### src/rtl/i2s_pkg.sv
// Shared types and defaults for the I2S transmit path.
package i2s_pkg;

    localparam int unsigned I2S_DATA_W     = 32;
    localparam int unsigned I2S_FIFO_DEPTH = 8;

    typedef logic [I2S_DATA_W-1:0] i2s_word_t;

endpackage

### src/rtl/i2s_fifo_mem.sv
// Storage for the I2S Tx FIFO: one write port and one registered read port.
// Only the read register is reset or cleared; the array itself holds no reset.
module i2s_fifo_mem
    import i2s_pkg::*;
#(
    parameter int unsigned DATA_W = I2S_DATA_W,
    parameter int unsigned DEPTH  = I2S_FIFO_DEPTH
) (
    input  logic                     pclk,
    input  logic                     preset,
    input  logic                     clear,
    input  logic                     wr_en,
    input  logic [$clog2(DEPTH)-1:0] wr_addr,
    input  logic [DATA_W-1:0]        wr_data,
    input  logic                     rd_en,
    input  logic [$clog2(DEPTH)-1:0] rd_addr,
    output logic [DATA_W-1:0]        rd_data
);

    logic [DATA_W-1:0] mem_q [DEPTH];
    logic [DATA_W-1:0] rd_data_q;

    always_ff @(posedge pclk) begin
        if (wr_en) begin
            mem_q[wr_addr] <= wr_data;
        end
    end

    always_ff @(posedge pclk or negedge preset) begin
        if (!preset) begin
            rd_data_q <= '0;
        end else if (clear) begin
            rd_data_q <= '0;
        end else if (rd_en) begin
            rd_data_q <= mem_q[rd_addr];
        end
    end

    assign rd_data = rd_data_q;

endmodule

### src/rtl/i2s_tx_fifo.sv
// Word FIFO between the APB Tx data handshake and the I2S serializer.
// Define FIFO_ERR_FLAGS_EN to add sticky overflow/underflow flags with err_clr.
module i2s_tx_fifo
    import i2s_pkg::*;
#(
    parameter int unsigned DATA_W    = I2S_DATA_W,
    parameter int unsigned DEPTH     = I2S_FIFO_DEPTH,
    parameter int unsigned AFULL_TH  = DEPTH - 2,
    parameter int unsigned AEMPTY_TH = 2
) (
    input  logic                   pclk,
    input  logic                   preset,
    input  logic                   flush,
    input  logic                   wr_en,
    input  logic [DATA_W-1:0]      wr_data,
    input  logic                   rd_en,
`ifdef FIFO_ERR_FLAGS_EN
    input  logic                   err_clr,
    output logic                   ovf,
    output logic                   unf,
`endif
    output logic [DATA_W-1:0]      rd_data,
    output logic                   full,
    output logic                   empty,
    output logic                   almost_full,
    output logic                   almost_empty,
    output logic [$clog2(DEPTH):0] level
);

    localparam int unsigned AW = $clog2(DEPTH);
    localparam int unsigned PW = AW + 1;

    typedef logic [PW-1:0] ptr_t;

    ptr_t wr_ptr_q, wr_ptr_d;
    ptr_t rd_ptr_q, rd_ptr_d;
    ptr_t level_q, level_d;
    logic full_q, full_d;
    logic empty_q, empty_d;
    logic afull_q, afull_d;
    logic aempty_q, aempty_d;
    logic wr_ok, rd_ok;

    // A full FIFO is never empty, so a read alongside a write always frees the slot.
    always_comb begin
        rd_ok    = rd_en && !empty_q;
        wr_ok    = wr_en && (!full_q || rd_en);
        wr_ptr_d = wr_ptr_q;
        rd_ptr_d = rd_ptr_q;
        if (flush) begin
            wr_ptr_d = '0;
            rd_ptr_d = '0;
        end else begin
            if (wr_ok) begin
                wr_ptr_d = wr_ptr_q + ptr_t'(1);
            end
            if (rd_ok) begin
                rd_ptr_d = rd_ptr_q + ptr_t'(1);
            end
        end
    end

    always_comb begin
        full_d   = (wr_ptr_d[AW-1:0] == rd_ptr_d[AW-1:0]) && (wr_ptr_d[AW] != rd_ptr_d[AW]);
        empty_d  = (wr_ptr_d == rd_ptr_d);
        level_d  = wr_ptr_d - rd_ptr_d;
        afull_d  = (level_d >= PW'(AFULL_TH));
        aempty_d = (level_d <= PW'(AEMPTY_TH));
    end

    always_ff @(posedge pclk or negedge preset) begin
        if (!preset) begin
            wr_ptr_q <= '0;
            rd_ptr_q <= '0;
            level_q  <= '0;
            full_q   <= 1'b0;
            empty_q  <= 1'b1;
            afull_q  <= 1'b0;
            aempty_q <= 1'b1;
        end else begin
            wr_ptr_q <= wr_ptr_d;
            rd_ptr_q <= rd_ptr_d;
            level_q  <= level_d;
            full_q   <= full_d;
            empty_q  <= empty_d;
            afull_q  <= afull_d;
            aempty_q <= aempty_d;
        end
    end

    i2s_fifo_mem #(
        .DATA_W (DATA_W),
        .DEPTH  (DEPTH)
    ) u_mem (
        .pclk    (pclk),
        .preset  (preset),
        .clear   (flush),
        .wr_en   (wr_ok && !flush),
        .wr_addr (wr_ptr_q[AW-1:0]),
        .wr_data (wr_data),
        .rd_en   (rd_ok && !flush),
        .rd_addr (rd_ptr_q[AW-1:0]),
        .rd_data (rd_data)
    );

    assign full         = full_q;
    assign empty        = empty_q;
    assign almost_full  = afull_q;
    assign almost_empty = aempty_q;
    assign level        = level_q;

`ifdef FIFO_ERR_FLAGS_EN
    logic ovf_q, unf_q;
    logic ovf_set, unf_set;

    // A write paired with a read while full is accepted, so it is not an overflow.
    assign ovf_set = !flush && wr_en && full_q && !rd_en;
    assign unf_set = !flush && rd_en && empty_q;

    always_ff @(posedge pclk or negedge preset) begin
        if (!preset) begin
            ovf_q <= 1'b0;
            unf_q <= 1'b0;
        end else begin
            if (ovf_set) begin
                ovf_q <= 1'b1;
            end else if (err_clr) begin
                ovf_q <= 1'b0;
            end
            if (unf_set) begin
                unf_q <= 1'b1;
            end else if (err_clr) begin
                unf_q <= 1'b0;
            end
        end
    end

    assign ovf = ovf_q;
    assign unf = unf_q;
`endif

endmodule
### config.mk
export PLATFORM = ihp-sg13g2
export DESIGN_NAME = i2s_tx_fifo
export DESIGN_NICKNAME = d
export VERILOG_FILES = /design/src/rtl/i2s_pkg.sv /design/src/rtl/i2s_fifo_mem.sv /design/src/rtl/i2s_tx_fifo.sv
export SDC_FILE = /design/constraint.sdc
export NUM_CORES = 1
export LEC_CHECK = 0
export ABC_AREA = 1
export BUFFER_PORTS_ARGS = -buffer_cell sg13g2_buf_4
export CAP_MARGIN = 20
export CELL_PAD_IN_SITES_DETAIL_PLACEMENT = 0
export CELL_PAD_IN_SITES_GLOBAL_PLACEMENT = 1
export CORE_ASPECT_RATIO = 0.5
export CORE_MARGIN = 24
export CORE_UTILIZATION = 26
export CTS_CLUSTER_SIZE = 5
export DETAILED_ROUTE_END_ITERATION = 7
export PLACE_DENSITY_LB_ADDON = 0.1
export SYNTH_ARGS = -nofsm -noshare
export SYNTH_HDL_FRONTEND = slang
export SYNTH_SLANG_ARGS = --single-unit
export TNS_END_PERCENT = 100
### constraint.sdc
create_clock -name pclk -period 1.3 [get_ports pclk]
set_input_delay 0.13 -clock pclk [delete_from_list [all_inputs] [get_ports pclk]]
set_output_delay 0.13 -clock pclk [all_outputs]
set_load 0.1 [all_outputs]
==> results of run 1 <==
-- cell type report --
type                       instances  area (um2)  area share (%)
inverter                         150         826            2.39
clock buffer                      83        3690            10.7
sequential                       304       14900            43.1
timing repair buffer             347        4210            12.2
clock inverter                     1        5.44          0.0157
tie                              256        1860            5.37
multi-input combinational       1045        9080            26.3
-- power groups by stage --
stage	Sequential, mW	Combinational (mW)	Clock, mW
finish	14.9	3.12	12.7
floorplan	15.3	1.73	0
detailed placement	15.0	3.07	0
global placement	15.0	3.06	0
CTS	14.9	3.15	13.0
global route	15.0	3.52	13.4
-- what timing repair did --
action	4_1_cts	5_1_grt
resized for setup	1	27
hold buffers	34	0
pin swaps	0	15
setup endpoints to repair	17	132
setup buffers	0	11
endpoints found under the hold margin	36	0
-- worst min-delay path, cell delays in order --
cell and delay, ns:
buf_4 0.06, buf_1 0.08, a21oi_1 0.09, nor3_1 0.07
-- registers in the layout, indices dropped and copies added (netlist names), 4 cells and up --
name,flops
level,4
u_mem.rd_data,32
u_mem.mem_q,256
rd_ptr_q,4
wr_ptr_q,4
-- cells in the final DEF, fill, tap and decap left out, drive strengths merged --
master,synthesis,routed
nand3,168,168
o21ai,352,352
inv,150,151
xor2,1,1
nor3,8,8
nor2,22,22
dfrbpq,304,304
nand2b,131,131
dlygate4sd3,0,34
nor2b,3,3
tiehi,1,256
xnor2,1,1
nand2,288,288
and2,1,1
buf,115,396
nand4,2,2
a21oi,68,68
-- through the flow --
step                setup slack (ns)  TNS (ns)
global route                 -0.0419    -0.107
detailed placement           -0.0339    -0.231
CTS                          0.00941         0
floorplan                      0.125         0
finish                        0.0862         0
global placement             -0.0343    -0.348
-- routing by layer --
metal / vias up / routed length, um
Metal5: - / 0
Metal1: 6430 / -
Metal4: 0 / 143
Metal2: 5134 / 28100
Metal3: 23 / 28700
-- path summary, 6_finish.rpt --
kind                       slack (ns)  cells after the start                       endpoint
setup / recovery                 0.09                     12         almost_empty$_DFF_PN1_
hold / removal                   0.17                      4          rd_ptr_q[0]$_DFF_PN0_
hold reg to reg                  0.28                      2   u_mem.mem_q[6][29]$_DFFE_PP_
setup reg to reg                 0.09                     12         almost_empty$_DFF_PN1_
min in group asynchronous        0.37                      2          wr_ptr_q[1]$_DFF_PN0_
max in group asynchronous        0.49                      4  u_mem.rd_data[23]$_DFFE_PN0P_
-- cells by family after synthesis --
logic type / Yosys count / synth area share, %
simple gates: 623 / 20.2
compound gates: 420 / 14.9
flops: 304 / 57.9
buf+inv: 265 / 6.89
xor+xnor: 2 / 0.113
other cells: 1 / 0.0282
==> results.py, run 1 <==
metrics = {
    "yosys": {
        "ys_types": 25,
        "synth_top_area_share_pct": 57.9,
        "synth.largest_area_cell": "dfrbpq_1",
        "synth_common_cells": "o21ai_1 (352), dfrbpq_1 (304), nand2_1 (279), nand3_1 (168), inv_1 (145)",
        "syn_inst": 1615,
        "ys_seq_area_share_pct": 57.9,
        "ys_ff_latch": 304,
        "synthFlopType": "dfrbpq_1",
        "syn_avg_cell_area_um2": 15.9,
        "synthTopCellsByArea": "dfrbpq_1 (58%), o21ai_1 (12%), nand2_1 (7.9%), nand3_1 (5.9%), nand2b_1 (4.6%)",
        "syn_area_mm2": 0.0257,
        "yosysMostFrequentCell": "o21ai_1",
        "ys.warnings.count": 1,
    },
    "drt": {
        "drt-vias-per-instance": 5.30,
        "postRouteAntennaNets": 0,
        "routedWlPerCell_um": 26.1,
        "drt_first_pass_iters": 4,
        "routed-via-count": 11600,
        "drc": 0,
        "routed_wl_um": 57000,
        "drtIter0Drc": 270,
    },
    "sta": {
        "setup_viol": 0,
        "finalMaxSlewViolations": 0,
        "fmax_mhz": 824,
        "hold_violations": 0,
        "rsz0062_at_grt": "true",
        "worst_slew_pin_slew_ns": 0.246,
        "finalClockSkew_ns": 0.00866,
        "slew-limit-headroom_pct": 90.2,
        "hold_ws_ns": 0.167,
        "fanout_violations": 1,
        "min_period_ns": 1.21,
        "final.period_utilization_pct": 93.4,
    },
    "job": {
        "maxCapViolCount": 0,
    },
    "worst_setup_path": {
        "crit_start": "empty$_DFF_PN1_",
        "cpMostUsedCell": "nand2_2",
        "r2r-start": "empty$_DFF_PN1_",
        "path_buf_inv": 1,
        "end_kind": "register",
        "cp.required_ns": 1.50,
        "cpPeakStageDelay_ns": 0.19,
        "crit_path_start_kind": "register",
        "path_class": "reg2reg",
        "crit_family": "simple AND/OR/NAND/NOR gates",
        "critPathArrivalTime_ns": 1.42,
        "crit_chain": "nand2_2 -> buf_4 -> nor3_2 -> nand2_2 -> nand2_1 -> nand2_2 -> nor2_2 -> nand2_2 -> nand2_2 -> nor2b_2 -> nor2_2 -> nand2_1",
        "crit_slowest_cell": "dfrbpq_2",
        "crit_fanout": 4,
    },
    "power": {
        "p_sw_mw": 5.96,
        "p_clk_share_pct": 41.5,
        "p_total_mw": 30.7,
        "intPower_mw": 24.8,
        "p_sw_share_pct": 19.4,
        "irDropWorstVdd_uv": 24900,
        "comb_power_share_pct": 10.1,
        "p_seq_share_pct": 48.4,
        "p_per_area_mw_per_mm2": 889,
        "p_leak_nw": 4140,
    },
    "grt": {
        "grt_max_degree": 17,
        "grt_overflow": 0,
        "grt_pass1_wl_um": 87000,
        "busiest_layer": "Metal2",
        "antenna_found_initial": 0,
        "grt_use_metal4_pct": 0,
        "globalRoutemetal3Util_pct": 10.6,
        "gr-usage-metal2_pct": 11.8,
        "groute.usage.overall_pct": 5.59,
        "grt_pass1_vias": 12600,
    },
    "die": {
        "die_w_um": 493,
        "start_util_pct": 26.4,
        "die_area_mm2": 0.133,
        "rows": 58,
        "nWellTaps": 0,
        "io-pin-count": 77,
        "coreArea_mm2": 0.0974,
        "die_h_um": 270,
    },
    "place": {
        "placedCellCount": 2057,
        "io_buffers": 76,
        "gp_congestion": 0.465,
        "dp_hpwl_um": 43200,
        "detailed_place.area_mm2": 0.0301,
    },
    "cts": {
        "root_buffer": "buf_16",
        "clock_sinks": 304,
        "insertion_delay_ns": 0.32,
        "clkSlewWorstSetupHoldPaths_ns": 0.02,
        "htree_levels": 4,
        "cts_tree": "built",
        "cts_buffer_depth": 3,
        "numCtsBuffers": 78,
    },
    "finish": {
        "fin_cells": 2186,
        "fillers": 6353,
        "synthToLayoutAreaGrowth_pct": 34.5,
        "nNetsFinal": 2219,
        "drive_gt1_share_pct": 15.2,
        "diodes": 0,
        "final_core_util_pct": 35.5,
        "fin_area_mm2": 0.0346,
    },
    "worst_hold_path": {
        "hp-start": "rd_en",
        "hold_path.class": "in2reg",
    },
    "status": {
        "status": "finished with violations",
        "violations": "max-fanout violations",
    },
}
No activity file was read; power rests on OpenSTA's default activity.
==> run 2: changes to the inputs <==
Settings changed: SETUP_SLACK_MARGIN set to 0.2.
==> results.py, run 2 (synthesis gave the netlist of run 1 again) <==
metrics = {
    "drt": {
        "postRouteAntennaNets": 0,
        "routed-wl-metal3_um": 28000,
        "routedWlPerCell_um": 25.7,
        "wl_metal4_um": 70,
        "routed_wl_um": 57300,
        "drc": 0,
        "routed-via-count": 11500,
        "drt-vias-per-instance": 5.17,
        "drtIter0Drc": 285,
        "wl_metal2_um": 29200,
        "drt_first_pass_iters": 4,
    },
    "die": {
        "nWellTaps": 0,
        "start_util_pct": 26.4,
        "io-pin-count": 77,
        "die_h_um": 270,
        "die_area_mm2": 0.133,
        "die_w_um": 493,
        "rows": 58,
        "coreArea_mm2": 0.0974,
    },
    "finish": {
        "drive_gt1_share_pct": 22.5,
        "layout_commonest_cell": "o21ai_1",
        "largest_register_ffs": 256,
        "final_core_util_pct": 40.3,
        "synthToLayoutAreaGrowth_pct": 52.7,
        "mostFrequentLayoutCells": "o21ai_1 (352), dfrbpq_1 (296), tiehi (256)",
        "diodes": 0,
        "nNetsFinal": 2263,
        "max_flop_register": "u_mem.mem_q",
    },
    "worst_setup_path": {
        "crit_path_start_kind": "register",
        "path_class": "reg2reg",
        "r2r-start": "full$_DFF_PN0_",
        "crit_fanout": 4,
        "reg2reg_slack_ns": 0.14,
        "endpoint": "almost_empty$_DFF_PN1_",
        "cpPeakStageDelay_ns": 0.20,
        "crit_slowest_cell": "dfrbpq_2",
        "end_kind": "register",
        "cp.required_ns": 1.49,
        "crit_start": "full$_DFF_PN0_",
        "r2r-end": "almost_empty$_DFF_PN1_",
        "cpMostUsedCell": "nand2_2",
        "critPathArrivalTime_ns": 1.36,
        "crit_chain": "nand2_2 -> nand3_1 -> buf_1 -> nor3_2 -> nor2_1 -> nand2_2 -> nand2_2 -> nor2_2 -> nor3_2 -> nor2_2 -> nand2_1",
        "r2r_cells": 11,
    },
    "place": {
        "gp_congestion": 0.467,
        "io_buffers": 76,
        "dp_hpwl_um": 42600,
        "place_ws_ns": -0.0523,
    },
    "grt": {
        "grt_max_degree": 17,
        "grt_pass1_vias": 12600,
        "antenna_found_initial": 1,
        "groute.usage.overall_pct": 5.58,
        "grt_overflow": 0,
        "grt_pass1_wl_um": 86900,
    },
    "sta": {
        "rsz0062_at_grt": "true",
        "finalMaxSlewViolations": 0,
        "setup_viol": 0,
        "final.period_utilization_pct": 89.4,
        "slew-limit-headroom_pct": 87.9,
        "fin_tns_setup_ns": 0,
        "fmax_mhz": 861,
        "fanout_violations": 1,
        "worst_slew_pin_slew_ns": 0.304,
        "min_period_ns": 1.16,
        "setup_slack_ns": 0.138,
        "hold_violations": 0,
        "finalClockSkew_ns": 0.00851,
    },
    "worst_hold_path": {
        "hold_path.class": "in2async",
    },
    "cts": {
        "numCtsBuffers": 78,
        "root_buffer": "buf_16",
        "clock_sinks": 304,
        "clkSlewWorstSetupHoldPaths_ns": 0.02,
        "htree_levels": 4,
        "insertion_delay_ns": 0.31,
        "cts_tree": "built",
        "cts_buffer_depth": 3,
    },
    "power": {
        "irDropWorstVdd_uv": 11000,
        "p_leak_nw": 3970,
        "p_per_area_mw_per_mm2": 794,
        "p_total_mw": 31.2,
    },
    "status": {
        "status": "finished with violations",
        "violations": "max-fanout violations",
    },
    "job": {
        "maxCapViolCount": 0,
    },
}
## run 2: timing repair
action / in CTS / in global routing
hold buffers: 32 / 0
endpoints found under the setup margin: 253 / 271
gates cloned: 0 / 0
pin swaps: 14 / 43
hold endpoints to repair: 32 / 0
gates resized for setup: 153 / 304
setup buffers: 14 / 41
## run 2: how the worst min path moves through the flow
stage | end | depth (start not counted) | from
after floorplan | almost_empty$_DFF_PN1_ | 0 | preset
after global placement | u_mem.mem_q[0][8]$_DFFE_PP_ | 2 | u_mem.mem_q[0][8]$_DFFE_PP_
after detailed placement | u_mem.mem_q[6][2]$_DFFE_PP_ | 2 | u_mem.mem_q[6][2]$_DFFE_PP_
after CTS | u_mem.rd_data[11]$_DFFE_PN0P_ | 1 | preset
after global routing | u_mem.rd_data[11]$_DFFE_PN0P_ | 1 | preset
final | u_mem.rd_data[11]$_DFFE_PN0P_ | 1 | preset
## run 2: area by class of cell
type                       instances  area (um2)
clock buffer                      84        3700
inverter                         150         842
sequential                       304       14900
fill                            5985       58200
tie                              256        1860
timing repair buffer             391        8510
multi-input combinational       1045        9430
clock inverter                     1        5.44
## run 2: power by group
part           total, mW  internal, mW  switching (mW)
combinational       3.53          1.55            1.97
sequential          14.9          14.5           0.393
clock               12.8          9.05            3.71
total               31.2          25.1            6.08
## run 2: worst max-delay path: cells and delay by family (launching register included)
kind	cells	cell delay (ns)
AND/OR/NAND/NOR	10	0.73
flip-flops	1	0.20
buffers and inverters	1	0.10
## run 2: layer usage
layer   GRT usage (%)  share of wire, %
Metal2           12.0                51
Metal3           10.4                49
Metal4              0              0.12
Metal5              0                 0
## run 2: stage by stage
stage               instance area, um2  cells  hold WS (ns)
finish                           39300   2231        0.0924
global route                     39300   2231        0.0942
CTS                              35900   2190        0.0780
detailed placement               30400   2059         0.279
global placement                 30400   2058         0.276
floorplan                        27600   1870         0.227
==> run 3: changes to the inputs <==
Settings changed: RECOVER_POWER set to 25.
==> results.py, run 3 (synthesis gave the netlist of run 1 again) <==
metrics = {
    "status": {
        "status": "finished with violations",
        "violations": "max-fanout violations",
    },
    "finish": {
        "fillers": 6019,
        "largest_register_ffs": 256,
        "nNetsFinal": 2263,
        "final_core_util_pct": 40.0,
        "diodes": 0,
        "fin_area_mm2": 0.0389,
        "layout_commonest_cell": "o21ai_1",
        "max_flop_register": "u_mem.mem_q",
        "mostFrequentLayoutCells": "o21ai_1 (352), dfrbpq_1 (297), tiehi (256)",
        "drive_gt1_share_pct": 20.5,
        "synthToLayoutAreaGrowth_pct": 51.5,
    },
    "drt": {
        "wl_metal2_um": 29000,
        "routedWlPerCell_um": 25.7,
        "wl_metal4_um": 239,
        "postRouteAntennaNets": 0,
        "drtIter0Drc": 285,
        "routed_wl_um": 57200,
        "drt_first_pass_iters": 4,
        "routed-wl-metal3_um": 28000,
        "drt-vias-per-instance": 5.18,
        "drc": 0,
        "routed-via-count": 11600,
    },
    "sta": {
        "worst_slew_pin_slew_ns": 0.439,
        "final.period_utilization_pct": 90.0,
        "fmax_mhz": 854,
        "finalMaxSlewViolations": 0,
        "hold_violations": 0,
        "finalClockSkew_ns": 0.00827,
        "min_period_ns": 1.17,
        "fanout_violations": 1,
        "fin_tns_setup_ns": 0,
        "setup_slack_ns": 0.130,
        "slew-limit-headroom_pct": 82.5,
        "setup_viol": 0,
        "rsz0062_at_grt": "true",
    },
    "die": {
        "rows": 58,
        "start_util_pct": 26.4,
        "die_h_um": 270,
        "coreArea_mm2": 0.0974,
        "io-pin-count": 77,
        "die_w_um": 493,
        "nWellTaps": 0,
        "die_area_mm2": 0.133,
    },
    "cts": {
        "cts_tree": "built",
        "cts_buffer_depth": 3,
        "numCtsBuffers": 78,
        "clkSlewWorstSetupHoldPaths_ns": 0.02,
        "htree_levels": 4,
        "root_buffer": "buf_16",
        "clock_sinks": 304,
        "insertion_delay_ns": 0.31,
    },
    "power": {
        "irDropWorstVdd_uv": 11000,
        "p_sw_mw": 6.07,
        "p_sw_share_pct": 19.5,
        "intPower_mw": 25.0,
        "p_leak_nw": 3980,
        "p_clk_share_pct": 41.1,
        "p_per_area_mw_per_mm2": 798,
        "comb_power_share_pct": 11.0,
        "p_seq_share_pct": 47.9,
        "p_total_mw": 31.1,
    },
    "grt": {
        "grt_max_degree": 17,
        "grt_pass1_vias": 12600,
        "grt_pass1_wl_um": 86900,
        "grt_overflow": 0,
        "antenna_found_initial": 1,
        "groute.usage.overall_pct": 5.58,
    },
    "worst_setup_path": {
        "path_class": "reg2reg",
        "cpPeakStageDelay_ns": 0.19,
        "critPathArrivalTime_ns": 1.37,
        "r2r-end": "full$_DFF_PN0_",
        "endpoint": "full$_DFF_PN0_",
        "r2r-start": "wr_ptr_q[0]$_DFF_PN0_",
        "crit_start": "wr_ptr_q[0]$_DFF_PN0_",
        "r2r_cells": 11,
        "crit_path_start_kind": "register",
        "cp.required_ns": 1.50,
        "crit_fanout": 3,
        "reg2reg_slack_ns": 0.13,
        "crit_slowest_cell": "dfrbpq_2",
        "crit_chain": "buf_8 -> buf_1 -> nand2_1 -> nor2_1 -> a21oi_2 -> nand2_1 -> inv_1 -> nor2_2 -> inv_1 -> nor3_1 -> and2_1",
        "end_kind": "register",
    },
    "place": {
        "detailed_place.area_mm2": 0.0304,
        "io_buffers": 76,
        "dp_hpwl_um": 42600,
        "gp_congestion": 0.467,
        "place_ws_ns": -0.0523,
    },
    "worst_hold_path": {
        "hold_path.class": "in2reg",
    },
    "job": {
        "maxCapViolCount": 0,
    },
}
[run 3: worst min path at each step]
stage / startpoint / to / slack, ns / cells after the start
finish: rd_en / rd_ptr_q[0]$_DFF_PN0_ / 0.14 / 4
global route: flush / wr_ptr_q[3]$_DFF_PN0_ / 0.11 / 3
CTS: preset / u_mem.rd_data[11]$_DFFE_PN0P_ / 0.08 / 1
detailed placement: u_mem.mem_q[6][2]$_DFFE_PP_ / u_mem.mem_q[6][2]$_DFFE_PP_ / 0.28 / 2
global placement: u_mem.mem_q[0][8]$_DFFE_PP_ / u_mem.mem_q[0][8]$_DFFE_PP_ / 0.28 / 2
floorplan: preset / almost_empty$_DFF_PN1_ / 0.23 / 0
[run 3: area by class of cell]
cell class	count	area [um2]	share of cell area, %
flip-flops and latches	304	14900	38.3
multi-input cells	1045	9430	24.2
repair buffers	391	8210	21.1
clock buffers	84	3700	9.49
tie cells	256	1860	4.77
inverters	150	842	2.16
clock inverters	1	5.44	0.0140
[run 3: power by group through the flow]
stage                     combinational [mW]  sequential (mW)  clock [mW]
after floorplan                         1.73             15.3           0
after global placement                  3.11             15.0           0
after detailed placement                3.13             15.0           0
after CTS                               3.28             14.9        13.0
after global routing                    3.84             15.0        13.4
final                                   3.42             14.9        12.8
[run 3: through the flow]
stage / hold slack [ns] / cells
after global routing: 0.111 / 2231
after floorplan: 0.227 / 1870
after CTS: 0.0780 / 2190
final: 0.138 / 2231
after global placement: 0.276 / 2058
after detailed placement: 0.279 / 2059
[run 3: timing repair]
item	in CTS	in global routing
gates resized for setup	153	304
pin swaps	14	43
setup buffers	14	41
hold endpoints to repair	32	0
hold buffers	32	0
endpoints found under the setup margin	253	271
[run 3: per-layer routing]
metal   share of wire (%)  vias up  GRT usage, %
Metal5                  0        -             0
Metal2                 51     4977          12.0
Metal4               0.42        0             0
Metal3                 49       32          10.4
Metal1                  -     6544             -
[run 3: critical path, delay by kind of cell, from the launching register on]
family | cells | cell delay [ns]
and+or+nand+nor | 6 | 0.56
AOI/OAI and AO/OA | 1 | 0.06
DFF | 1 | 0.19
buffers and inverters | 4 | 0.25
